This design was run with a modified .lib file in place of the original IHP SG13G2 PDK's. Gate delays, capacitances and power were changed (see the excerpt below), so these are not the results of the original IHP SG13G2. The PDK's .lef, .gds and wire RC files are unchanged.

===== src/rtl/enable_map_if.sv =====
// Signal bundle for enable_map: CPU bus, config switch and table write.
// Entry width grows by one write-protect bit when ENMAP_WP_EN is defined.
interface enable_map_if #(
    parameter int ADDR_W    = 16,
    parameter int PAGE_BITS = 4,
    parameter int CFG_W     = 2,
    parameter int N_CHAN    = 2
);
`ifdef ENMAP_WP_EN
    localparam int EW = N_CHAN + 1;
`else
    localparam int EW = N_CHAN;
`endif
    localparam int IDX_W = CFG_W + 2 + PAGE_BITS;

    logic [ADDR_W-1:0] address;
    logic              phi2;
    logic              rwbar;
    logic [N_CHAN-1:0] cs;
    logic              we;
    logic [CFG_W-1:0]  cfg_in;
    logic              cfg_req;
    logic              cfg_ack;
    logic [CFG_W-1:0]  cfg_active;
    logic              tbl_wr_en;
    logic [IDX_W-1:0]  tbl_wr_addr;
    logic [EW-1:0]     tbl_wr_data;
    logic              tbl_wr_ready;
    logic              wp_violation;
    logic              wp_clr;

    modport master (
        output address, phi2, rwbar, cfg_in, cfg_req,
        output tbl_wr_en, tbl_wr_addr, tbl_wr_data, wp_clr,
        input  cs, we, cfg_ack, cfg_active, tbl_wr_ready,
        input  wp_violation
    );

    modport slave (
        input  address, phi2, rwbar, cfg_in, cfg_req,
        input  tbl_wr_en, tbl_wr_addr, tbl_wr_data, wp_clr,
        output cs, we, cfg_ack, cfg_active, tbl_wr_ready,
        output wp_violation
    );
endinterface


===== src/rtl/enable_map.sv =====
// Table-driven chip-select decoder for the romulator, with config switching
// on phi2 falls and a host write port. Optional write protect: ENMAP_WP_EN.
module enable_map #(
    parameter int ADDR_W    = 16,
    parameter int PAGE_BITS = 4,
    parameter int SUB_BIT   = 11,
    parameter int CFG_W     = 2,
    parameter int N_CHAN    = 2
) (
    input logic         fpga_clk,
    input logic         rst_n,
    enable_map_if.slave bus
);
`ifdef ENMAP_WP_EN
    localparam int EW = N_CHAN + 1;
`else
    localparam int EW = N_CHAN;
`endif
    localparam int IDX_W = CFG_W + 2 + PAGE_BITS;
    localparam int DEPTH = 1 << IDX_W;

    typedef enum logic [1:0] {INIT, CAPTURE, RUN, PEND} state_t;

    state_t            state, state_nx;
    logic              s1, s, s_d;
    logic              fe;
    logic              run, capture, take_req, apply;
    logic [CFG_W-1:0]  cfg_pend;
    logic              hold_v;
    logic [IDX_W-1:0]  hold_addr;
    logic [EW-1:0]     hold_data;
    logic              accept, commit;
    logic [EW-1:0]     tbl [DEPTH];
    logic [IDX_W-1:0]  idx;
    logic [EW-1:0]     entry;
    logic              blk;
    logic              unused_in;

    // Bring phi2 into the fpga_clk domain and keep one stage of history.
    always_ff @(posedge fpga_clk or negedge rst_n) begin
        if (!rst_n) begin
            s1  <= 1'b0;
            s   <= 1'b0;
            s_d <= 1'b0;
        end else begin
            s1  <= bus.phi2;
            s   <= s1;
            s_d <= s;
        end
    end

    assign fe = s_d & ~s;

    // State register.
    always_ff @(posedge fpga_clk or negedge rst_n) begin
        if (!rst_n) state <= INIT;
        else        state <= state_nx;
    end

    // Next state: a request arriving with fe keeps us pending.
    always_comb begin
        state_nx = state;
        unique case (state)
            INIT:    state_nx = CAPTURE;
            CAPTURE: state_nx = RUN;
            RUN:     if (bus.cfg_req) state_nx = PEND;
            PEND:    if (fe && !bus.cfg_req) state_nx = RUN;
            default: state_nx = INIT;
        endcase
    end

    // Per-state strobes for the datapath.
    always_comb begin
        run      = 1'b0;
        capture  = 1'b0;
        take_req = 1'b0;
        apply    = 1'b0;
        unique case (state)
            INIT:    ;
            CAPTURE: capture = 1'b1;
            RUN: begin
                run      = 1'b1;
                take_req = bus.cfg_req;
            end
            PEND: begin
                run      = 1'b1;
                take_req = bus.cfg_req;
                apply    = fe;
            end
            default: ;
        endcase
    end

    // Active/pending config; the old pending value wins over a same-cycle request.
    always_ff @(posedge fpga_clk or negedge rst_n) begin
        if (!rst_n) begin
            bus.cfg_active <= '0;
            cfg_pend       <= '0;
            bus.cfg_ack    <= 1'b0;
        end else begin
            bus.cfg_ack <= apply & ~bus.cfg_req;
            if (capture)    bus.cfg_active <= bus.cfg_in;
            else if (apply) bus.cfg_active <= cfg_pend;
            if (take_req)   cfg_pend <= bus.cfg_in;
        end
    end

    assign accept = bus.tbl_wr_en & bus.tbl_wr_ready;
    assign commit = hold_v & ~s;

    // One-entry holding register; it drains while the bus is idle.
    always_ff @(posedge fpga_clk or negedge rst_n) begin
        if (!rst_n) begin
            bus.tbl_wr_ready <= 1'b0;
            hold_v           <= 1'b0;
            hold_addr        <= '0;
            hold_data        <= '0;
        end else begin
            if (capture) bus.tbl_wr_ready <= 1'b1;
            if (accept) begin
                hold_v           <= 1'b1;
                hold_addr        <= bus.tbl_wr_addr;
                hold_data        <= bus.tbl_wr_data;
                bus.tbl_wr_ready <= 1'b0;
            end else if (commit) begin
                hold_v           <= 1'b0;
                bus.tbl_wr_ready <= 1'b1;
            end
        end
    end

    // Table storage survives reset.
    always_ff @(posedge fpga_clk) begin
        if (commit) tbl[hold_addr] <= hold_data;
    end

    // Decode straight from the phi2 pin so bus timing has no clock latency.
    always_comb begin
        idx   = {bus.cfg_active, bus.rwbar, bus.address[SUB_BIT],
                 bus.address[ADDR_W-1 -: PAGE_BITS]};
        entry = tbl[idx];
`ifdef ENMAP_WP_EN
        blk   = entry[N_CHAN] & ~bus.rwbar;
`else
        blk   = 1'b0;
`endif
        bus.cs = '0;
        bus.we = 1'b0;
        if (bus.phi2 && run && !blk) begin
            bus.cs = entry[N_CHAN-1:0];
            bus.we = ~bus.rwbar;
        end
    end

`ifdef ENMAP_WP_EN
    logic re;
    assign re = s & ~s_d;

    // Sticky protect hit; a new hit beats a same-cycle clear.
    always_ff @(posedge fpga_clk or negedge rst_n) begin
        if (!rst_n)               bus.wp_violation <= 1'b0;
        else if (re && run && blk) bus.wp_violation <= 1'b1;
        else if (bus.wp_clr)       bus.wp_violation <= 1'b0;
    end

    assign unused_in = ^bus.address;
`else
    assign bus.wp_violation = 1'b0;
    assign unused_in = ^bus.address ^ bus.wp_clr;
`endif
endmodule


===== src/flat_wrapper.sv =====
// flat-port wrapper written by rule: the top's interface ports become plain ports
module enable_map_flat 
#(
    parameter int ADDR_W    = 16,
    parameter int PAGE_BITS = 4,
    parameter int SUB_BIT   = 11,
    parameter int CFG_W     = 2,
    parameter int N_CHAN    = 2
)
  (fpga_clk, rst_n, bus_address, bus_phi2, bus_rwbar, bus_cfg_in, bus_cfg_req, bus_tbl_wr_en, bus_tbl_wr_addr, bus_tbl_wr_data, bus_wp_clr, bus_cs, bus_we, bus_cfg_ack, bus_cfg_active, bus_tbl_wr_ready, bus_wp_violation);
  enable_map_if #(.ADDR_W(ADDR_W), .PAGE_BITS(PAGE_BITS), .CFG_W(CFG_W), .N_CHAN(N_CHAN)) bus_i ();
  input logic fpga_clk;
  input logic rst_n;
  input wire logic [$bits(bus_i.address)-1:0] bus_address;
  input wire logic [$bits(bus_i.phi2)-1:0] bus_phi2;
  input wire logic [$bits(bus_i.rwbar)-1:0] bus_rwbar;
  input wire logic [$bits(bus_i.cfg_in)-1:0] bus_cfg_in;
  input wire logic [$bits(bus_i.cfg_req)-1:0] bus_cfg_req;
  input wire logic [$bits(bus_i.tbl_wr_en)-1:0] bus_tbl_wr_en;
  input wire logic [$bits(bus_i.tbl_wr_addr)-1:0] bus_tbl_wr_addr;
  input wire logic [$bits(bus_i.tbl_wr_data)-1:0] bus_tbl_wr_data;
  input wire logic [$bits(bus_i.wp_clr)-1:0] bus_wp_clr;
  output wire logic [$bits(bus_i.cs)-1:0] bus_cs;
  output wire logic [$bits(bus_i.we)-1:0] bus_we;
  output wire logic [$bits(bus_i.cfg_ack)-1:0] bus_cfg_ack;
  output wire logic [$bits(bus_i.cfg_active)-1:0] bus_cfg_active;
  output wire logic [$bits(bus_i.tbl_wr_ready)-1:0] bus_tbl_wr_ready;
  output wire logic [$bits(bus_i.wp_violation)-1:0] bus_wp_violation;
  assign bus_i.address = bus_address;
  assign bus_i.phi2 = bus_phi2;
  assign bus_i.rwbar = bus_rwbar;
  assign bus_i.cfg_in = bus_cfg_in;
  assign bus_i.cfg_req = bus_cfg_req;
  assign bus_i.tbl_wr_en = bus_tbl_wr_en;
  assign bus_i.tbl_wr_addr = bus_tbl_wr_addr;
  assign bus_i.tbl_wr_data = bus_tbl_wr_data;
  assign bus_i.wp_clr = bus_wp_clr;
  assign bus_cs = bus_i.cs;
  assign bus_we = bus_i.we;
  assign bus_cfg_ack = bus_i.cfg_ack;
  assign bus_cfg_active = bus_i.cfg_active;
  assign bus_tbl_wr_ready = bus_i.tbl_wr_ready;
  assign bus_wp_violation = bus_i.wp_violation;
  enable_map #(.ADDR_W(ADDR_W), .PAGE_BITS(PAGE_BITS), .SUB_BIT(SUB_BIT), .CFG_W(CFG_W), .N_CHAN(N_CHAN)) u_core (.fpga_clk(fpga_clk), .rst_n(rst_n), .bus(bus_i));
endmodule

===== config.mk =====
export PLATFORM = ihp-sg13g2
export DESIGN_NAME = enable_map_flat
export DESIGN_NICKNAME = d
export VERILOG_FILES = /design/src/rtl/enable_map_if.sv /design/src/rtl/enable_map.sv /design/src/flat_wrapper.sv
export SDC_FILE = /design/constraint.sdc
export NUM_CORES = 1
export LEC_CHECK = 0
export BUFFER_PORTS_ARGS = -buffer_cell sg13g2_buf_2
export CORE_ASPECT_RATIO = 0.5
export CORE_MARGIN = 25
export CORE_UTILIZATION = 47
export DETAILED_ROUTE_END_ITERATION = 7
export GPL_TIMING_DRIVEN = 0
export LIB_FILES = /design/modified/sg13g2_stdcell_typ_1p20V_25C.lib
export SLEW_MARGIN = 0
export SYNTH_ARGS = -nofsm -noshare
export SYNTH_HDL_FRONTEND = slang
export SYNTH_SLANG_ARGS = --single-unit

===== constraint.sdc =====
create_clock -name fpga_clk -period 3.11 [get_ports fpga_clk]
set_input_delay 0.311 -clock fpga_clk [delete_from_list [all_inputs] [get_ports fpga_clk]]
set_output_delay 0.311 -clock fpga_clk [all_outputs]
set_load 0.01 [all_outputs]

===== ihp-sg13g2_excerpts/config.mk =====
# From ihp-sg13g2/config.mk (excerpt)
# The design's config.mk overrides what is set with ?=.
export DONT_USE_CELLS += \
sg13g2_lgcp_1 \
sg13g2_sighold \
sg13g2_slgcp_1 \
sg13g2_dfrbp_2
export CORE_MARGIN ?= 17.5
export PLACE_DENSITY ?= 0.65
export MIN_ROUTING_LAYER    ?= Metal2
export MAX_ROUTING_LAYER    ?= Metal5

===== ihp-sg13g2_excerpts/tech.lef =====
# From ihp-sg13g2/lef/sg13g2_tech.lef (excerpt)
LAYER Metal2
  TYPE ROUTING ;
  DIRECTION VERTICAL ;
  PITCH 0.48 ;
  WIDTH 0.20 ;
END Metal2
LAYER Metal3
  TYPE ROUTING ;
  DIRECTION HORIZONTAL ;
  PITCH 0.42 ;
  WIDTH 0.20 ;
END Metal3
LAYER Metal4
  TYPE ROUTING ;
  DIRECTION VERTICAL ;
  PITCH 0.48 ;
  WIDTH 0.20 ;
END Metal4
LAYER Metal5
  TYPE ROUTING ;
  DIRECTION HORIZONTAL ;
  PITCH 0.42 ;
  WIDTH 0.20 ;
END Metal5
# From ihp-sg13g2/lef/sg13g2_stdcell.lef (excerpt)
SITE CoreSite
  CLASS CORE ;
  SIZE 0.48 BY 3.78 ;
END CoreSite

===== ihp-sg13g2_excerpts/setRC.tcl =====
# From ihp-sg13g2/setRC.tcl (excerpt)
# kohm/um and pF/um, for estimates until the routed wires are extracted.
set_layer_rc -layer Metal2 -resistance 2.53519E-03 -capacitance 1.69121E-04
set_layer_rc -layer Metal3 -resistance 1.54329E-03 -capacitance 1.82832E-04
set_layer_rc -layer Metal4 -resistance 6.31424E-04 -capacitance 1.66454E-04
set_layer_rc -layer Metal5 -resistance 6.84051E-04 -capacitance 8.57431E-05
set_wire_rc -signal -resistance 2.07259E-03 -capacitance 1.73072E-04
set_wire_rc -clock -resistance 2.48603E-03 -capacitance 1.44812E-04

===== ihp-sg13g2_excerpts/modified/cells.lib =====
/* Modified .lib (not the original IHP SG13G2 values) */
/* Excerpt of the modified library that the flow read. It holds, for a selection of cell families,
   the type with the most instances after synthesis (run 1). Some cells of the worst setup path
   after synthesis (run 1) are included. Delay tables are given for some arcs of that path, cut to
   the rows and columns near its slews and loads. Where several tables fit an arc's edges, the
   slowest sets its delay; tables that set no delay on this path are left out. Further tables are
   examples, with their first few index points only. Everything else is left out. */
/* /design/modified/sg13g2_stdcell_typ_1p20V_25C.lib (modified) */
library (sg13g2_stdcell_typ_1p20V_25C) {
  delay_model : table_lookup;
  capacitive_load_unit (1,pf);
  leakage_power_unit : "1pW";
  time_unit : "1ns";
  voltage_unit : "1V";
  input_threshold_pct_fall : 50;
  input_threshold_pct_rise : 50;
  nom_voltage : 1.2;
  output_threshold_pct_fall : 50;
  output_threshold_pct_rise : 50;
  slew_lower_threshold_pct_fall : 20;
  slew_lower_threshold_pct_rise : 20;
  slew_upper_threshold_pct_fall : 80;
  slew_upper_threshold_pct_rise : 80;
  power_lut_template (POWER_7x7ds1) {
    variable_1 : input_transition_time;
    variable_2 : total_output_net_capacitance;
  }
  lu_table_template (TIMING_DELAY_7x7ds1) {
    variable_1 : input_net_transition;
    variable_2 : total_output_net_capacitance;
  }
  power_lut_template (passive_POWER_7x1ds1) {
    variable_1 : input_transition_time;
  }
  cell (sg13g2_a21o_1) {
    area : 12.7008;
    pin (X) {
      direction : "output";
      function : "((A1*A2)+B1)";
      max_capacitance : 0.3;
      timing () {
        related_pin : "A1";
        timing_sense : positive_unate;
        timing_type : combinational;
        when : "!B1";
        cell_fall (TIMING_DELAY_7x7ds1) {
          index_1 ("0.0186, 0.0966");
          index_2 ("0.001, 0.0234, 0.039");
          values ( \
            "0.102155, 0.172794, 0.212431", \
            "0.135325, 0.206715, 0.246548" \
          );
        }
      }
    }
    pin (A1) {
      direction : "input";
      capacitance : 0.00366873;
    }
    pin (A2) {
      direction : "input";
      capacitance : 0.00378991;
    }
    pin (B1) {
      direction : "input";
      capacitance : 0.0035527;
    }
  }
  cell (sg13g2_a21oi_1) {
    area : 9.072;
    cell_leakage_power : 120.201;
    pin (Y) {
      direction : "output";
      function : "!((A1*A2)+B1)";
      max_capacitance : 0.3;
    }
    pin (A1) {
      direction : "input";
      capacitance : 0.00406879;
    }
    pin (A2) {
      direction : "input";
      capacitance : 0.00411681;
    }
    pin (B1) {
      direction : "input";
      capacitance : 0.00388569;
    }
  }
  cell (sg13g2_a22oi_1) {
    area : 10.8486;
    pin (Y) {
      direction : "output";
      function : "!((A1*A2)+(B1*B2))";
      max_capacitance : 0.3;
      timing () {
        related_pin : "B2";
        timing_sense : negative_unate;
        timing_type : combinational;
        when : "(A1 * !A2)";
        cell_rise (TIMING_DELAY_7x7ds1) {
          index_1 ("0.0186, 0.0966, 0.174");
          index_2 ("0.001, 0.0234");
          values ( \
            "0.0542532, 0.201234", \
            "0.0851573, 0.240485", \
            "0.104784, 0.27791" \
          );
        }
      }
    }
    pin (A1) {
      direction : "input";
      capacitance : 0.00418987;
    }
    pin (A2) {
      direction : "input";
      capacitance : 0.00417918;
    }
    pin (B1) {
      direction : "input";
      capacitance : 0.00410112;
    }
    pin (B2) {
      direction : "input";
      capacitance : 0.00407078;
    }
  }
  cell (sg13g2_and2_1) {
    area : 9.072;
    cell_leakage_power : 271.092;
    pin (X) {
      direction : "output";
      function : "(A*B)";
      max_capacitance : 0.3;
      timing () {
        related_pin : "A";
        timing_sense : positive_unate;
        timing_type : combinational;
        cell_rise (TIMING_DELAY_7x7ds1) {
          index_1 ("0.0186, 0.0966, 0.174");
          index_2 ("0.001, 0.0234");
          values ( \
            "0.106076, 0.216131", \
            "0.15758, 0.269192", \
            "0.191378, 0.304312" \
          );
        }
      }
    }
    pin (A) {
      direction : "input";
      capacitance : 0.00340703;
    }
    pin (B) {
      direction : "input";
      capacitance : 0.0033984;
    }
  }
  cell (sg13g2_buf_1) {
    area : 7.2576;
    cell_leakage_power : 199.674;
    pin (X) {
      direction : "output";
      function : "A";
      max_capacitance : 0.3;
    }
    pin (A) {
      direction : "input";
      capacitance : 0.00205968;
    }
  }
  cell (sg13g2_buf_16) {
    area : 45.36;
    pin (X) {
      direction : "output";
      function : "A";
      max_capacitance : 4.8;
      timing () {
        related_pin : "A";
        timing_sense : positive_unate;
        timing_type : combinational;
        cell_rise (TIMING_DELAY_7x7ds1) {
          index_1 ("0.0186, 0.0966");
          index_2 ("0.001, 0.3744, 0.624");
          values ( \
            "0.0805962, 0.187116, 0.250564", \
            "0.134798, 0.243037, 0.306351" \
          );
        }
      }
    }
    pin (A) {
      direction : "input";
      capacitance : 0.0155154;
    }
  }
  cell (sg13g2_dfrbpq_1) {
    area : 48.9888;
    cell_leakage_power : 898.508;
    pin (Q) {
      direction : "output";
      function : "IQ";
      max_capacitance : 0.3;
      timing () {
        related_pin : "CLK";
        timing_sense : non_unate;
        timing_type : rising_edge;
        cell_rise (TIMING_DELAY_7x7ds1) {
          index_1 ("0.0186, 0.0966, 0.174");
          index_2 ("0.001, 0.0234");
          values ( \
            "0.259478, 0.367783", \
            "0.321846, 0.431105", \
            "0.364456, 0.473515" \
          );
        }
      }
    }
    pin (CLK) {
      direction : "input";
      capacitance : 0.00274198;
      internal_power () {
        rise_power (passive_POWER_7x1ds1) {
          index_1 ("0.0186, 0.0966, 0.174");
          values ( \
            "0.012041, 0.0116199, 0.0116487" \
          );
        }
      }
    }
    pin (D) {
      direction : "input";
      capacitance : 0.00140542;
    }
    pin (RESET_B) {
      direction : "input";
      capacitance : 0.00503579;
    }
    ff (IQ,IQN) {
      clear : "RESET_B'";
      clocked_on : "CLK";
      next_state : "D";
    }
  }
  cell (sg13g2_inv_1) {
    area : 5.4432;
    cell_leakage_power : 66.1534;
    pin (Y) {
      direction : "output";
      function : "!(A)";
      max_capacitance : 0.3;
      timing () {
        related_pin : "A";
        timing_sense : negative_unate;
        timing_type : combinational;
        cell_rise (TIMING_DELAY_7x7ds1) {
          index_1 ("0.0186, 0.0966, 0.174");
          index_2 ("0.001, 0.0234");
          values ( \
            "0.0199478, 0.08235", \
            "0.0386384, 0.123558", \
            "0.0479755, 0.156199" \
          );
        }
      }
    }
    pin (A) {
      direction : "input";
      capacitance : 0.00335492;
    }
  }
  cell (sg13g2_mux2_1) {
    area : 18.144;
    cell_leakage_power : 261.119;
    pin (X) {
      direction : "output";
      function : "(!S*A0)+(S*A1)";
      max_capacitance : 0.3;
      internal_power () {
        related_pin : "S";
        rise_power (POWER_7x7ds1) {
          index_1 ("0.0186, 0.0966");
          index_2 ("0.001, 0.0234");
          values ( \
            "0.00907677, 0.00945737", \
            "0.00898543, 0.00934673" \
          );
        }
      }
    }
    pin (A0) {
      direction : "input";
      capacitance : 0.00241908;
    }
    pin (A1) {
      direction : "input";
      capacitance : 0.00250961;
    }
    pin (S) {
      direction : "input";
      capacitance : 0.00439377;
    }
  }
  cell (sg13g2_mux4_1) {
    area : 38.1024;
    pin (X) {
      direction : "output";
      function : "(A0*(!S0*!S1))+(A1*(S0*!S1))+(A2*(!S0*S1))+(A3*(S0*S1))";
      max_capacitance : 0.3;
      timing () {
        related_pin : "A3";
        timing_sense : positive_unate;
        timing_type : combinational;
        cell_fall (TIMING_DELAY_7x7ds1) {
          index_1 ("0.0186, 0.0966");
          index_2 ("0.001, 0.0234");
          values ( \
            "0.205975, 0.303109", \
            "0.242674, 0.339638" \
          );
        }
      }
    }
    pin (A0) {
      direction : "input";
      capacitance : 0.00242069;
    }
    pin (A1) {
      direction : "input";
      capacitance : 0.00240097;
    }
    pin (A2) {
      direction : "input";
      capacitance : 0.00241951;
    }
    pin (A3) {
      direction : "input";
      capacitance : 0.00247324;
    }
    pin (S0) {
      direction : "input";
      capacitance : 0.00717644;
    }
    pin (S1) {
      direction : "input";
      capacitance : 0.0043657;
    }
  }
  cell (sg13g2_nand2_1) {
    area : 7.2576;
    cell_leakage_power : 119.431;
    pin (Y) {
      direction : "output";
      function : "!(A*B)";
      max_capacitance : 0.3;
      internal_power () {
        related_pin : "B";
        rise_power (POWER_7x7ds1) {
          index_1 ("0.0186, 0.0966");
          index_2 ("0.001, 0.0234, 0.039");
          values ( \
            "0.00230178, 0.00247588, 0.00244675", \
            "0.00212177, 0.00231524, 0.00232138" \
          );
        }
      }
    }
    pin (A) {
      direction : "input";
      capacitance : 0.00288593;
    }
    pin (B) {
      direction : "input";
      capacitance : 0.00297812;
    }
  }
  cell (sg13g2_nand3_1) {
    area : 9.072;
    pin (Y) {
      direction : "output";
      function : "!(A*B*C)";
      max_capacitance : 0.3;
      timing () {
        related_pin : "B";
        timing_sense : negative_unate;
        timing_type : combinational;
        cell_fall (TIMING_DELAY_7x7ds1) {
          index_1 ("0.0186, 0.0966, 0.174");
          index_2 ("0.001, 0.0234");
          values ( \
            "0.0495828, 0.175438", \
            "0.0737498, 0.20745", \
            "0.0896863, 0.236788" \
          );
        }
      }
    }
    pin (A) {
      direction : "input";
      capacitance : 0.00287977;
    }
    pin (B) {
      direction : "input";
      capacitance : 0.00300949;
    }
    pin (C) {
      direction : "input";
      capacitance : 0.00297917;
    }
  }
  cell (sg13g2_nor2_1) {
    area : 7.2576;
    cell_leakage_power : 128.531;
    pin (Y) {
      direction : "output";
      function : "!(A+B)";
      max_capacitance : 0.3;
      timing () {
        related_pin : "A";
        timing_sense : negative_unate;
        timing_type : combinational;
        cell_rise (TIMING_DELAY_7x7ds1) {
          index_1 ("0.0186, 0.0966");
          index_2 ("0.001, 0.0234");
          values ( \
            "0.0444648, 0.183292", \
            "0.0695472, 0.216282" \
          );
        }
      }
    }
    pin (A) {
      direction : "input";
      capacitance : 0.00264539;
    }
    pin (B) {
      direction : "input";
      capacitance : 0.00253958;
    }
  }
  cell (sg13g2_o21ai_1) {
    area : 9.072;
    cell_leakage_power : 182.362;
    pin (Y) {
      direction : "output";
      function : "!((A1+A2)*B1)";
      max_capacitance : 0.3;
      timing () {
        related_pin : "A1";
        timing_sense : negative_unate;
        timing_type : combinational;
        cell_rise (TIMING_DELAY_7x7ds1) {
          index_1 ("0.0186, 0.0966");
          index_2 ("0.001, 0.0234, 0.039");
          values ( \
            "0.0648363, 0.216918, 0.321054", \
            "0.0924879, 0.248351, 0.352762" \
          );
        }
      }
    }
    pin (A1) {
      direction : "input";
      capacitance : 0.00451788;
    }
    pin (A2) {
      direction : "input";
      capacitance : 0.0044764;
    }
    pin (B1) {
      direction : "input";
      capacitance : 0.0043009;
    }
  }
  cell (sg13g2_or2_1) {
    area : 9.072;
    cell_leakage_power : 140.172;
    pin (X) {
      direction : "output";
      function : "(A+B)";
      max_capacitance : 0.3;
      timing () {
        related_pin : "A";
        timing_sense : positive_unate;
        timing_type : combinational;
        cell_rise (TIMING_DELAY_7x7ds1) {
          index_1 ("0.0186, 0.0966, 0.174");
          index_2 ("0.001, 0.0234");
          values ( \
            "0.060876, 0.132128", \
            "0.101013, 0.17283", \
            "0.126897, 0.199653" \
          );
        }
      }
    }
    pin (A) {
      direction : "input";
      capacitance : 0.00271563;
    }
    pin (B) {
      direction : "input";
      capacitance : 0.00252683;
    }
  }
  cell (sg13g2_tiehi) {
    area : 7.2576;
    cell_leakage_power : 93.4864;
    pin (L_HI) {
      direction : "output";
      function : "1";
    }
  }
}

(results with the modified .lib)
Yosys cells after proc, flatten, opt, wreduce, memory -nomap -nowiden
Memory sizes are Yosys's and may differ from the RTL's. Index checks and enable logic that the tools add are counted.

ROM bits: 0. Flip-flop bits (word level): 22. Latch bits: 0. Output and inout port bits: 8. Input bits: 35. RAM bits: 512. Memories: 1.

Memory list: u_core.tbl (words 256, bits a word 2, rd ports 1, clocked after memory_dff 0, write ports 1, RTL line enable_map.sv:33) `logic [EW-1:0] tbl [DEPTH];`.

Eq/ne operators: 5. Reductions and logical operators: 9. Multiply operators: 0. Bitwise logic cells: 7. Add/sub/neg operators: 0. Div/mod/pow operators: 0. Muxes and demuxes: 18. Magnitude comparators: 0. Shifts and indexed selects: 0.

Operators with widths (count): two-way mux 1 bit (12); two-way mux 2 bit (5); one-hot mux 2 bit (4 select lines) (1); bitwise AND 1 bit (4); == test 2 bit, second input constant (2); nonzero test 2 bit (2); NOT 1 bit (3); nonzero test 3 bit (1); == test 2 x 1 -> 1 bit, second input constant (1); logical AND 1 bit (2); zero test 2 bit (1); inequality test 2 x 1 -> 1 bit, second input constant (1); inequality test 2 bit, second input constant (1); AND reduction 2 bit (1); OR reduction 2 bit (1); zero test 1 bit (1).

Depth between registers and ports, before layout
Gate-level depths: netlist (run 1).

Depth in word-level cells: 5. Mapped depth: 11. Gate-level depth less buffers: 7.

Worst setup path before layout (run 1)
Ideal clock, no wire load.

Path type: in2out. From: input port bus_address[14]. To: output port bus_cs[1]. Path buffers: 4. Arrival: 1568 ps. Data required time: 2799 ps. Cell stages on the path: 9. Path slack: 1231 ps. Cells stage by stage: buf_16 -> buf_16 -> buf_16 -> buf_16 -> mux4_1 -> mux4_1 -> a22oi_1 -> nand3_1 -> a21o_1.

Longest elaborated chain between the ends: 2.

RTL lines: start: declaration (RTL line flat_wrapper.sv:14) `input wire logic [$bits(bus_i.address)-1:0] bus_address;`; memory (256 x 2 bit); two-way mux 2 bit (RTL line enable_map.sv:149) `if (bus.phi2 && run && !blk) begin`; end: declaration (RTL line flat_wrapper.sv:23) `output wire logic [$bits(bus_i.cs)-1:0] bus_cs;`.

Every way passes these cells.

Worst setup path after layout (run 1)
From: input port bus_address[15]. To: output port bus_cs[0].

The elaborated chain is that of the path after synthesis.

Use of the excerpt's cells after synthesis (run 1)
Cells by type: mux2_1 (count 542, area 9834.0 sq um); dfrbpq_1 (count 534, area 26160.0 sq um); nand2_1 (count 251, area 1821.7 sq um); mux4_1 (count 134, area 5105.7 sq um); buf_1 (count 62, area 450.0 sq um); nor2_1 (count 39, area 283.0 sq um); and2_1 (count 38, area 344.7 sq um); buf_16 (count 26, area 1179.4 sq um); o21ai_1 (count 18, area 163.3 sq um); a21oi_1 (count 15, area 136.1 sq um); nand3_1 (count 12, area 108.9 sq um); a22oi_1 (count 7, area 75.9 sq um); inv_1 (count 5, area 27.2 sq um); or2_1 (count 3, area 27.2 sq um); a21o_1 (count 1, area 12.7 sq um); tiehi (count 1, area 7.3 sq um); other types (21) (count 214, area 3040.9 sq um); total (count 1902, area 48778.1 sq um).

Slew, load and delay along the worst setup path after synthesis (run 1)
Ideal clock, no wire load.

Path type: in2out. Input arrival: 0.3110 ns.

Arc by arc: buf_16 (arc A to X, transitions rise to rise, input slew 0.0000 ns, output load 0.0473 pF, cell delay 0.0808 ns); buf_16 (arc A to X, transitions rise to rise, input slew 0.0358 ns, output load 0.1072 pF, cell delay 0.1230 ns); buf_16 (arc A to X, transitions rise to rise, input slew 0.0590 ns, output load 0.0742 pF, cell delay 0.1297 ns); buf_16 (arc A to X, transitions rise to rise, input slew 0.0488 ns, output load 0.0754 pF, cell delay 0.1229 ns); mux4_1 (arc S0 to X, transitions rise to fall, input slew 0.0486 ns, output load 0.0024 pF, cell delay 0.2583 ns); mux4_1 (arc A3 to X, transitions fall to fall, input slew 0.0442 ns, output load 0.0040 pF, cell delay 0.2310 ns); a22oi_1 (arc B2 to Y, transitions fall to rise, input slew 0.0498 ns, output load 0.0031 pF, cell delay 0.0808 ns); nand3_1 (arc B to Y, transitions rise to fall, input slew 0.0752 ns, output load 0.0037 pF, cell delay 0.0828 ns); a21o_1 (arc A1 to X, transitions fall to fall, input slew 0.0582 ns, output load 0.0100 pF, cell delay 0.1475 ns).

Arrival: 1.5679 ns. Data required time: 2.7990 ns. Path slack: 1.2311 ns.

(results with the modified .lib)
==> results of run 1 <==
## repair_timing
| action | 4_1_cts | 5_1_grt |
|---|---|---|
| hold buffers | 3 | 0 |
| pin swaps | 0 | 0 |
| endpoints found under the hold margin | 3 | 0 |
| endpoints found under the setup margin | 2 | 2 |
| resized for setup | 66 | 11 |
| setup buffers | 0 | 0 |
## how the worst max path moves through the flow
| stage | start | end | depth (start not counted) |
|---|---|---|---|
| after floorplan | bus_address[14] | bus_cs[1] | 9 |
| after global placement | bus_address[12] | bus_cs[0] | 9 |
| after detailed placement | bus_address[14] | bus_cs[1] | 14 |
| after CTS | bus_address[14] | bus_cs[0] | 12 |
| after global routing | bus_address[14] | bus_cs[0] | 13 |
| final | bus_address[15] | bus_cs[0] | 14 |
## metal layers
| layer | track usage | wire length (um) |
|---|---|---|
| Metal2 | 0.222 | 53300 |
| Metal3 | 0.210 | 62500 |
| Metal4 | 0.00509 | 3330 |
| Metal5 | 0.00401 | 1360 |
## critical path, cell delays in order
cell	delay (ps)
buf_4	130
buf_8	150
buf_2	250
buf_8	200
buf_4	250
buf_4	270
buf_4	270
nand3_1	110
nand3_1	60
a221oi_1	70
nor2_2	180
a22oi_1	110
o21ai_1	110
buf_2	200
## placed cells by master, fill, tap and decap left out, types with 2 or more instances in the layout
| master | Yosys | layout |
|---|---|---|
| nor3_1 | 22 | 22 |
| nand2_1 | 251 | 251 |
| a21oi_1 | 15 | 15 |
| buf_4 | 29 | 49 |
| mux2_1 | 542 | 541 |
| buf_16 | 26 | 123 |
| nor4_1 | 8 | 8 |
| nor2b_2 | 4 | 4 |
| buf_8 | 51 | 60 |
| o21ai_1 | 18 | 18 |
| inv_1 | 5 | 5 |
| buf_2 | 20 | 50 |
| nand3b_1 | 2 | 2 |
| and2_1 | 38 | 38 |
| nand4_1 | 5 | 5 |
| or2_1 | 3 | 3 |
| a22oi_1 | 7 | 7 |
| inv_4 | 2 | 2 |
| a221oi_1 | 9 | 9 |
| nor4_2 | 4 | 4 |
| nand2_2 | 11 | 11 |
| nand2b_1 | 22 | 22 |
| inv_2 | 3 | 4 |
| mux4_1 | 134 | 134 |
| nor2b_1 | 12 | 12 |
| dlygate4sd3_1 | 0 | 3 |
| nor3_2 | 2 | 2 |
| nor2_1 | 39 | 37 |
| nand3_1 | 12 | 12 |
| or3_1 | 2 | 2 |
| and3_1 | 3 | 3 |
| dfrbpq_1 | 534 | 534 |
| nor2_2 | 1 | 3 |
| tiehi | 1 | 512 |
| buf_1 | 62 | 162 |
## sequential cells by signal (all words and copies together), names as in the netlist, 2 cells and up
name,count
u_core.tbl,512
u_core.hold_addr,8
u_core.bus.cfg_active,2
u_core.cfg_pend,2
u_core.hold_data,2
u_core.state,2
## layout make-up
cell class                 instances  area, sq um
clock inverter                     1         7.26
tie                              513         3720
sequential                       534        26200
timing repair buffer             162         1540
clock buffer                      97         4400
inverter                          10         70.8
buffer                           188         3440
multi-input combinational       1168        19100
fill                            4933        43000
## metrics by stage
step	power, mW	utilization	setup TNS (ps)	instance area, sq um
after floorplan	14.0	-	0	52500
after global placement	15.0	0.519	0	52700
after detailed placement	15.3	0.529	-4110	53700
after CTS	21.3	0.575	0	58400
after global routing	21.9	0.576	0	58500
final	21.4	0.576	0	58500
## cell families after synthesis
logic type             synth area share
AO/OA/AOI/OAI                    0.0106
buffers and inverters            0.0719
AND/OR/NAND/NOR                  0.0746
flip-flops                        0.536
multiplexers                      0.306
other                          0.000298
## power groups by stage
stage | registers [mW] | logic, mW | clock network, mW
final | 11.9 | 3.35 | 6.11
after global routing | 12.0 | 3.59 | 6.36
after CTS | 11.9 | 3.31 | 6.10
after detailed placement | 12.0 | 3.29 | 0
after global placement | 12.0 | 2.96 | 0
after floorplan | 11.9 | 2.05 | 0
==> metrics.cfg, run 1 <==
[sta]
max_freq_mhz=334
finalCriticalPeriod_ps=2990
drv_fanout=1
timing.hold.ws_ps=86.1
timing.final.crit_share=0.963
setup_viol=0
rsz0062_at_grt=no
relSlewSlack=0.636
drv_slew=0
hold_viol=0
worstMarginPinSlew_ps=911
fin_skew_ps=12.0
setup_ws_ps=116

[power_and_ir_drop]
p_int_mw=17.0
power.share.switching=0.207
power_density_nw_per_um2=366
switchingPower_mw=4.42
comb_power_share=0.157
pwr-share-seq=0.558
p_leak_nw=5040
clock_power_share=0.286
vdd_drop_max_v=0.00691

[synthesis]
yosysWarnings=1
synth_cell_types=37
synth_top_area_share=0.536
ys_seq_elements=534
yosys.area.top_type=dfrbpq_1
synth.avg_cell_area_sq_um=25.6
synthFlopType=dfrbpq_1
synthCells=1902
synthTopCellsByCount=mux2_1 (542), dfrbpq_1 (534), nand2_1 (251)
yosys-top-cells-area=dfrbpq_1 (54%), mux2_1 (20%), mux4_1 (10%)
yosysSeqAreaShare=0.536
synth_most_common_cell=mux2_1
syn_area_sq_um=48800

[worst_setup_path]
worst_setup_path_start_kind=input pin
critPathMaxFanout=8
criticalPathCategory=in2out
crit_arrival_ps=2680
crit_required_ps=2800
r2r-end=u_core.tbl[158][0]
rr_startpoint=u_core.hold_v
worst_r2r_path_depth=9
worstSetupEndpointType=primary output
r2r_slack_ps=390

[floorplan]
ios=43
initial_core_util=0.481
nWellTaps=0
dieArea_sq_um=140000
core_region_area_sq_um=101000
row_count=59
die_x_um=506
dieHeight_um=278

[layout]
diodes=0
finalNetCount=2696
fin_cells=2673
drive_above_1_share=0.117
syn_to_final_growth_pct=19.8

[routing]
ant_nets=0
drc=0
wire_per_inst_um=45.1
num_vias=16653
vias_per_cell=6.23
wl_um=120000
drtIter0Drc=911
first_pass_iters=5

[placed_design]
pre_cts_ws_ps=-2060
dp.cells=2572
place.port_buffers=23
dp_hpwl_um=93300
gp_congestion=0.485

[global_route]
groute.usage.overall=0.110
grt_max_degree=17
grt_first_pass_wirelength_um=166000
antenna_found_initial=0
grt_pass1_vias=18045
globalRouteOverflowTotal=0

[run_status]
violations=fanout limit
status=finished with violations

[hold_path]
hold_start=bus_tbl_wr_addr[1]
worstHoldEndpoint=u_core.hold_addr[1]
hold_path_class=in2reg
min_path_cells=2

[clock_tree]
clk_pin_slew_ps=40
clock_latency_ps=500
root_buffer=buf_16
htree_levels=4
cts_tree=done
cts_buffers=84
cts_max_path_buffers=3
cts_sinks=534

[run]
drv_cap=0

Note: power is estimated with default switching activity, not from simulation.
==> run 2: changes to the inputs <==
==> constraint.sdc (replaced) <==
create_clock -name fpga_clk -period 3.11 [get_ports fpga_clk]
set_input_delay 0 -clock fpga_clk [delete_from_list [all_inputs] [get_ports fpga_clk]]
set_output_delay 0 -clock fpga_clk [all_outputs]
set_load 0.01 [all_outputs]
(results with the modified .lib)
==> run 2 against run 1 <==
  * Sequential power barely moved
  * Worst hold slack improved by 140 ps
  * The flow still finishes with violations (fanout limit)
  * Flip-flop and latch count did not move
  * Clock skew fell by 1.7 ps
  * Non-clock buffer count rose by 12
  * Highest routed layer unchanged
  * Global-route usage barely moved
  * Largest power group unchanged
  * Clock power barely moved
  * Total power barely moved
  * Sequential share of layout area barely moved
  * Die area did not move
==> metrics.cfg, run 2 (same netlist as run 1, synthesis figures left out) <==
[run_status]
status=finished with violations
violations=fanout limit

[worst_setup_path]
path_cells=buf_8, buf_8, buf_2, buf_16, buf_2, buf_16, buf_1, mux4_1, a21oi_1, or3_1, o21ai_1, buf_2
cp_top_family=buffers and inverters
worst_setup_path_start_kind=input pin
crit_buf_inv=8
max_stage_delay_ps=570
worstSetupEndpointType=primary output
critPathMaxFanout=8
criticalPathCategory=in2out
crit_arrival_ps=3020
slowest_stage=buf_1
crit_required_ps=3110
crit_path_frequent_cell=buf_2

[sta]
drv_slew=0
fin_skew_ps=10.3
hold_viol=0
relSlewSlack=0.656
setup_viol=0
finalCriticalPeriod_ps=3020
worstMarginPinSlew_ps=862
drv_fanout=1
timing.final.crit_share=0.972
max_freq_mhz=331
rsz0062_at_grt=no

[layout]
finalNetCount=2708
final_common_cell=mux2_1
fin_cells=2685
drive_above_1_share=0.112
largest_reg_flops=512
utilization=0.576
syn_to_final_growth_pct=19.7
regMostFlops=u_core.tbl
largestRegisters=u_core.tbl x512, u_core.hold_addr x8
diodes=0
layout_common_cells=mux2_1 (542), dfrbpq_1 (534), tiehi (512)

[floorplan]
initial_core_util=0.481
dieHeight_um=278
die_x_um=506
core_region_area_sq_um=101000
row_count=59
dieArea_sq_um=140000
ios=43
nWellTaps=0

[routing]
vias_per_cell=6.22
wire_per_inst_um=45.0
num_vias=16688
drc=0
drtIter0Drc=912
wl_um=121000
first_pass_iters=5
ant_nets=0

[global_route]
grt_pass1_vias=18072
groute.usage.overall=0.110
grt_max_degree=17
grt_first_pass_wirelength_um=167000
antenna_found_initial=0
globalRouteOverflowTotal=0

[power_and_ir_drop]
p_total_mw=21.4
comb_power_share=0.157
power.share.switching=0.207
pwr-share-seq=0.557
p_leak_nw=5040
p_int_mw=17.0
clock_power_share=0.286
switchingPower_mw=4.44
vdd_drop_max_v=0.00692
power_density_nw_per_um2=366

[clock_tree]
clock_latency_ps=500
cts_sinks=534
cts_max_path_buffers=3
clk_pin_slew_ps=40
cts_buffers=84
root_buffer=buf_16
htree_levels=4
cts_tree=done

[placed_design]
gp_congestion=0.485
place.port_buffers=23
dp.cells=2572
dp_hpwl_um=93300

[run]
drv_cap=0

[hold_path]
hold_path_class=in2reg

==> run 2: cell types whose count changed in the layout (fill, tap and decap cells not counted), sizes merged <==
cell         previous run  this run
dlygate4sd3             3        15
==> run 2: worst register-to-register path: stages, from the launching register on <==
cell      delay, ps
dfrbpq_1        360
nand2b_1        110
buf_4           130
nor4_1          150
buf_2           360
buf_8           250
buf_1           620
nand2_1         300
mux2_1          230
==> run 2: per-stage QoR <==
| stage | setup TNS [ps] | instance area [sq um] | hold WS (ps) | setup slack, ps |
|---|---|---|---|---|
| final | 0 | 58400 | 231 | 85.7 |
| after floorplan | 0 | 52500 | 53.5 | 1410 |
| after global placement | 0 | 52700 | 168 | 1160 |
| after CTS | 0 | 58400 | 133 | 5.28 |
| after detailed placement | -2870 | 53700 | 170 | -1440 |
| after global routing | 0 | 58400 | 167 | 4.35 |
==> run 2: final timing paths <==
path	start	end	slack (ps)	cells after the start
max reg2reg	u_core.s	u_core.tbl[157][1]	430	8
min in group asynchronous	rst_n	u_core.hold_addr[6]	290	2
min	bus_phi2	u_core.s1	230	2
max	bus_address[13]	bus_cs[0]	90	12
min reg2reg	u_core.s1	u_core.s	330	0
max in group asynchronous	rst_n	u_core.hold_addr[2]	2080	4
==> run 2: cell type report <==
type                       count  area [sq um]
fill                        4947         43100
buffer                       188          3430
tie                          513          3720
sequential                   534         26200
clock inverter                 1          7.26
inverter                      10          70.8
multi-input combinational   1168         19100
timing repair buffer         174          1510
clock buffer                  97          4400
==> run 2: layer usage <==
metal   share of wire  wire length (um)  GRT usage
Metal2           0.44             53500      0.223
Metal3           0.52             63000      0.211
Metal4          0.027              3260    0.00473
Metal5         0.0084              1010    0.00331
==> run 2: power by group through the flow <==
stage	clock (mW)	combinational (mW)	sequential, mW
finish	6.11	3.36	11.9
global route	6.36	3.60	12.0
CTS	6.10	3.31	11.9
detailed placement	0	3.29	12.0
global placement	0	2.96	12.0
floorplan	0	2.05	11.9
==> run 2: what timing repair did <==
item | 4_1_cts | 5_1_grt
setup endpoints to repair | 2 | 2
hold endpoints to repair | 18 | 0
resized for setup | 25 | 7
setup buffers | 0 | 0
hold buffers | 15 | 0
pin swaps | 0 | 0
==> run 3: changes to the inputs <==
clock period = 2.95 ns   (was 3.11 ns; I/O delays follow)
(results with the modified .lib)
==> run 3 against run 2 <==
  * The run still ends with fanout limit unresolved
  * Final area about the same
  * Critical path depth decreased by 1
  * Flip-flop and latch count unchanged
  * Via count decreased by 0.38%
  * Final cell count unchanged
  * Global-route usage about the same
  * Sequential power increased by 6%
  * Combinational power increased by 5%
  * Largest power group unchanged
==> metrics.cfg, run 3 (same netlist as run 1, synthesis figures left out) <==
[sta]
hold_viol=0
finalSetupTns_ps=0
worstMarginPinSlew_ps=881
max_freq_mhz=356
drv_fanout=1
setup_ws_ps=144
timing.final.crit_share=0.951
drv_slew=0
finalCriticalPeriod_ps=2810
setup_viol=0
relSlewSlack=0.648
timing.hold.ws_ps=232
rsz0062_at_grt=no
fin_skew_ps=9.54

[layout]
diodes=0
utilization=0.576
layout_common_cells=mux2_1 (542), dfrbpq_1 (534), tiehi (512)
drive_above_1_share=0.114
syn_to_final_growth_pct=19.8
finalNetCount=2708
regMostFlops=u_core.tbl
largest_reg_flops=512
largestRegisters=u_core.tbl x512, u_core.hold_addr x8
final_common_cell=mux2_1

[placed_design]
dp_hpwl_um=93300
place.port_buffers=23
pre_cts_ws_ps=-1600
gp_congestion=0.485

[run_status]
violations=fanout limit
status=finished with violations

[floorplan]
ios=43
dieHeight_um=278
dieArea_sq_um=140000
initial_core_util=0.481
row_count=59
nWellTaps=0
core_region_area_sq_um=101000
die_x_um=506

[hold_path]
hold_start=bus_phi2
hold_path_class=in2reg
min_path_cells=2
worstHoldEndpoint=u_core.s1

[power_and_ir_drop]
p_leak_nw=5040
vdd_drop_max_v=0.00729
power_density_nw_per_um2=386

[clock_tree]
htree_levels=4
cts_buffers=84
cts_max_path_buffers=3
clock_latency_ps=500
cts_sinks=534
clk_pin_slew_ps=40
cts_tree=done
root_buffer=buf_16

[routing]
wire_per_inst_um=44.9
num_vias=16625
vias_per_cell=6.19
drtIter0Drc=907
first_pass_iters=5
drc=0
wl_um=121000
ant_nets=0

[worst_setup_path]
crit_required_ps=2950
slowest_stage=buf_1
crit_arrival_ps=2810
worst_setup_path_start_kind=input pin
r2r_slack_ps=260
worst_r2r_path_depth=8
criticalPathCategory=in2out
r2r-end=u_core.tbl[157][1]
worstSetupEndpointType=primary output
rr_startpoint=u_core.s
path_cells=buf_16, buf_8, buf_1, buf_4, buf_1, mux4_1, mux4_1, a21oi_1, or3_1, o21ai_1, buf_2
max_stage_delay_ps=560
critPathMaxFanout=8

[global_route]
grt_max_degree=17
grt_pass1_vias=18072
antenna_found_initial=0
groute.usage.overall=0.110
grt_first_pass_wirelength_um=167000
globalRouteOverflowTotal=0

[run]
drv_cap=0

-- run 3: cell types whose count changed in the layout (fill, tap and decap cells not counted) --
cell	before	now
buf_2	67	68
buf_4	33	35
buf_1	170	167
-- run 3: report_power, final --
part,internal [mW],switching [mW]
clock network,4.14,2.30
logic,1.50,2.05
registers,12.2,0.332
-- run 3: worst max-delay path by stage --
stage | cells after the start | end | from | slack [ps]
after detailed placement | 14 | bus_cs[1] | bus_address[14] | -1600
after global routing | 13 | bus_cs[0] | bus_address[12] | 6
after floorplan | 7 | u_core.tbl[14][1] | u_core.hold_v | 1250
after CTS | 13 | bus_cs[0] | bus_address[12] | 1
after global placement | 9 | bus_cs[0] | bus_address[12] | 1000
final | 11 | bus_cs[0] | bus_address[12] | 140
-- run 3: cell type report --
| type | instances | area (sq um) |
|---|---|---|
| fillers | 4945 | 43100 |
| clock buffers | 97 | 4400 |
| clock inverters | 1 | 7.26 |
| repair buffers | 174 | 1530 |
| tie cells | 513 | 3720 |
| multi-input cells | 1168 | 19100 |
| inverters | 10 | 70.8 |
| plain buffers | 188 | 3430 |
| flip-flops and latches | 534 | 26200 |
-- run 3: worst max-delay path, delay by kind of cell --
family	cells	cell delay [ps]
buffers and inverters	6	1780
multiplexers	2	480
AO/OA/AOI/OAI	2	340
AND/OR/NAND/NOR	1	190
-- run 3: metal layers --
layer / share of wire / wire [um] / GRT usage / vias to the layer above
Metal1: - / - / - / 8409
Metal4: 0.027 / 3280 / 0.00473 / 28
Metal5: 0.0087 / 1040 / 0.00331 / -
Metal2: 0.44 / 53400 / 0.223 / 7821
Metal3: 0.52 / 62800 / 0.211 / 367
-- run 3: what timing repair did --
action | 4_1_cts | 5_1_grt
hold buffers | 15 | 0
cloned | 0 | 0
setup endpoints to repair | 2 | 2
setup buffers | 0 | 0
gates resized for setup | 33 | 4
hold endpoints to repair | 18 | 0
-- run 3: per-stage QoR --
| stage | cells | cell area [sq um] | power, mW |
|---|---|---|---|
| 6_report | 2685 | 58400 | 22.6 |
| 5_1_grt | 2685 | 58400 | 23.1 |
| 4_1_cts | 2685 | 58400 | 22.5 |
| 3_5_place_dp | 2572 | 53700 | 16.2 |
| 3_3_place_gp | 2436 | 52700 | 15.8 |
| 2_1_floorplan | 2413 | 52500 | 14.7 |
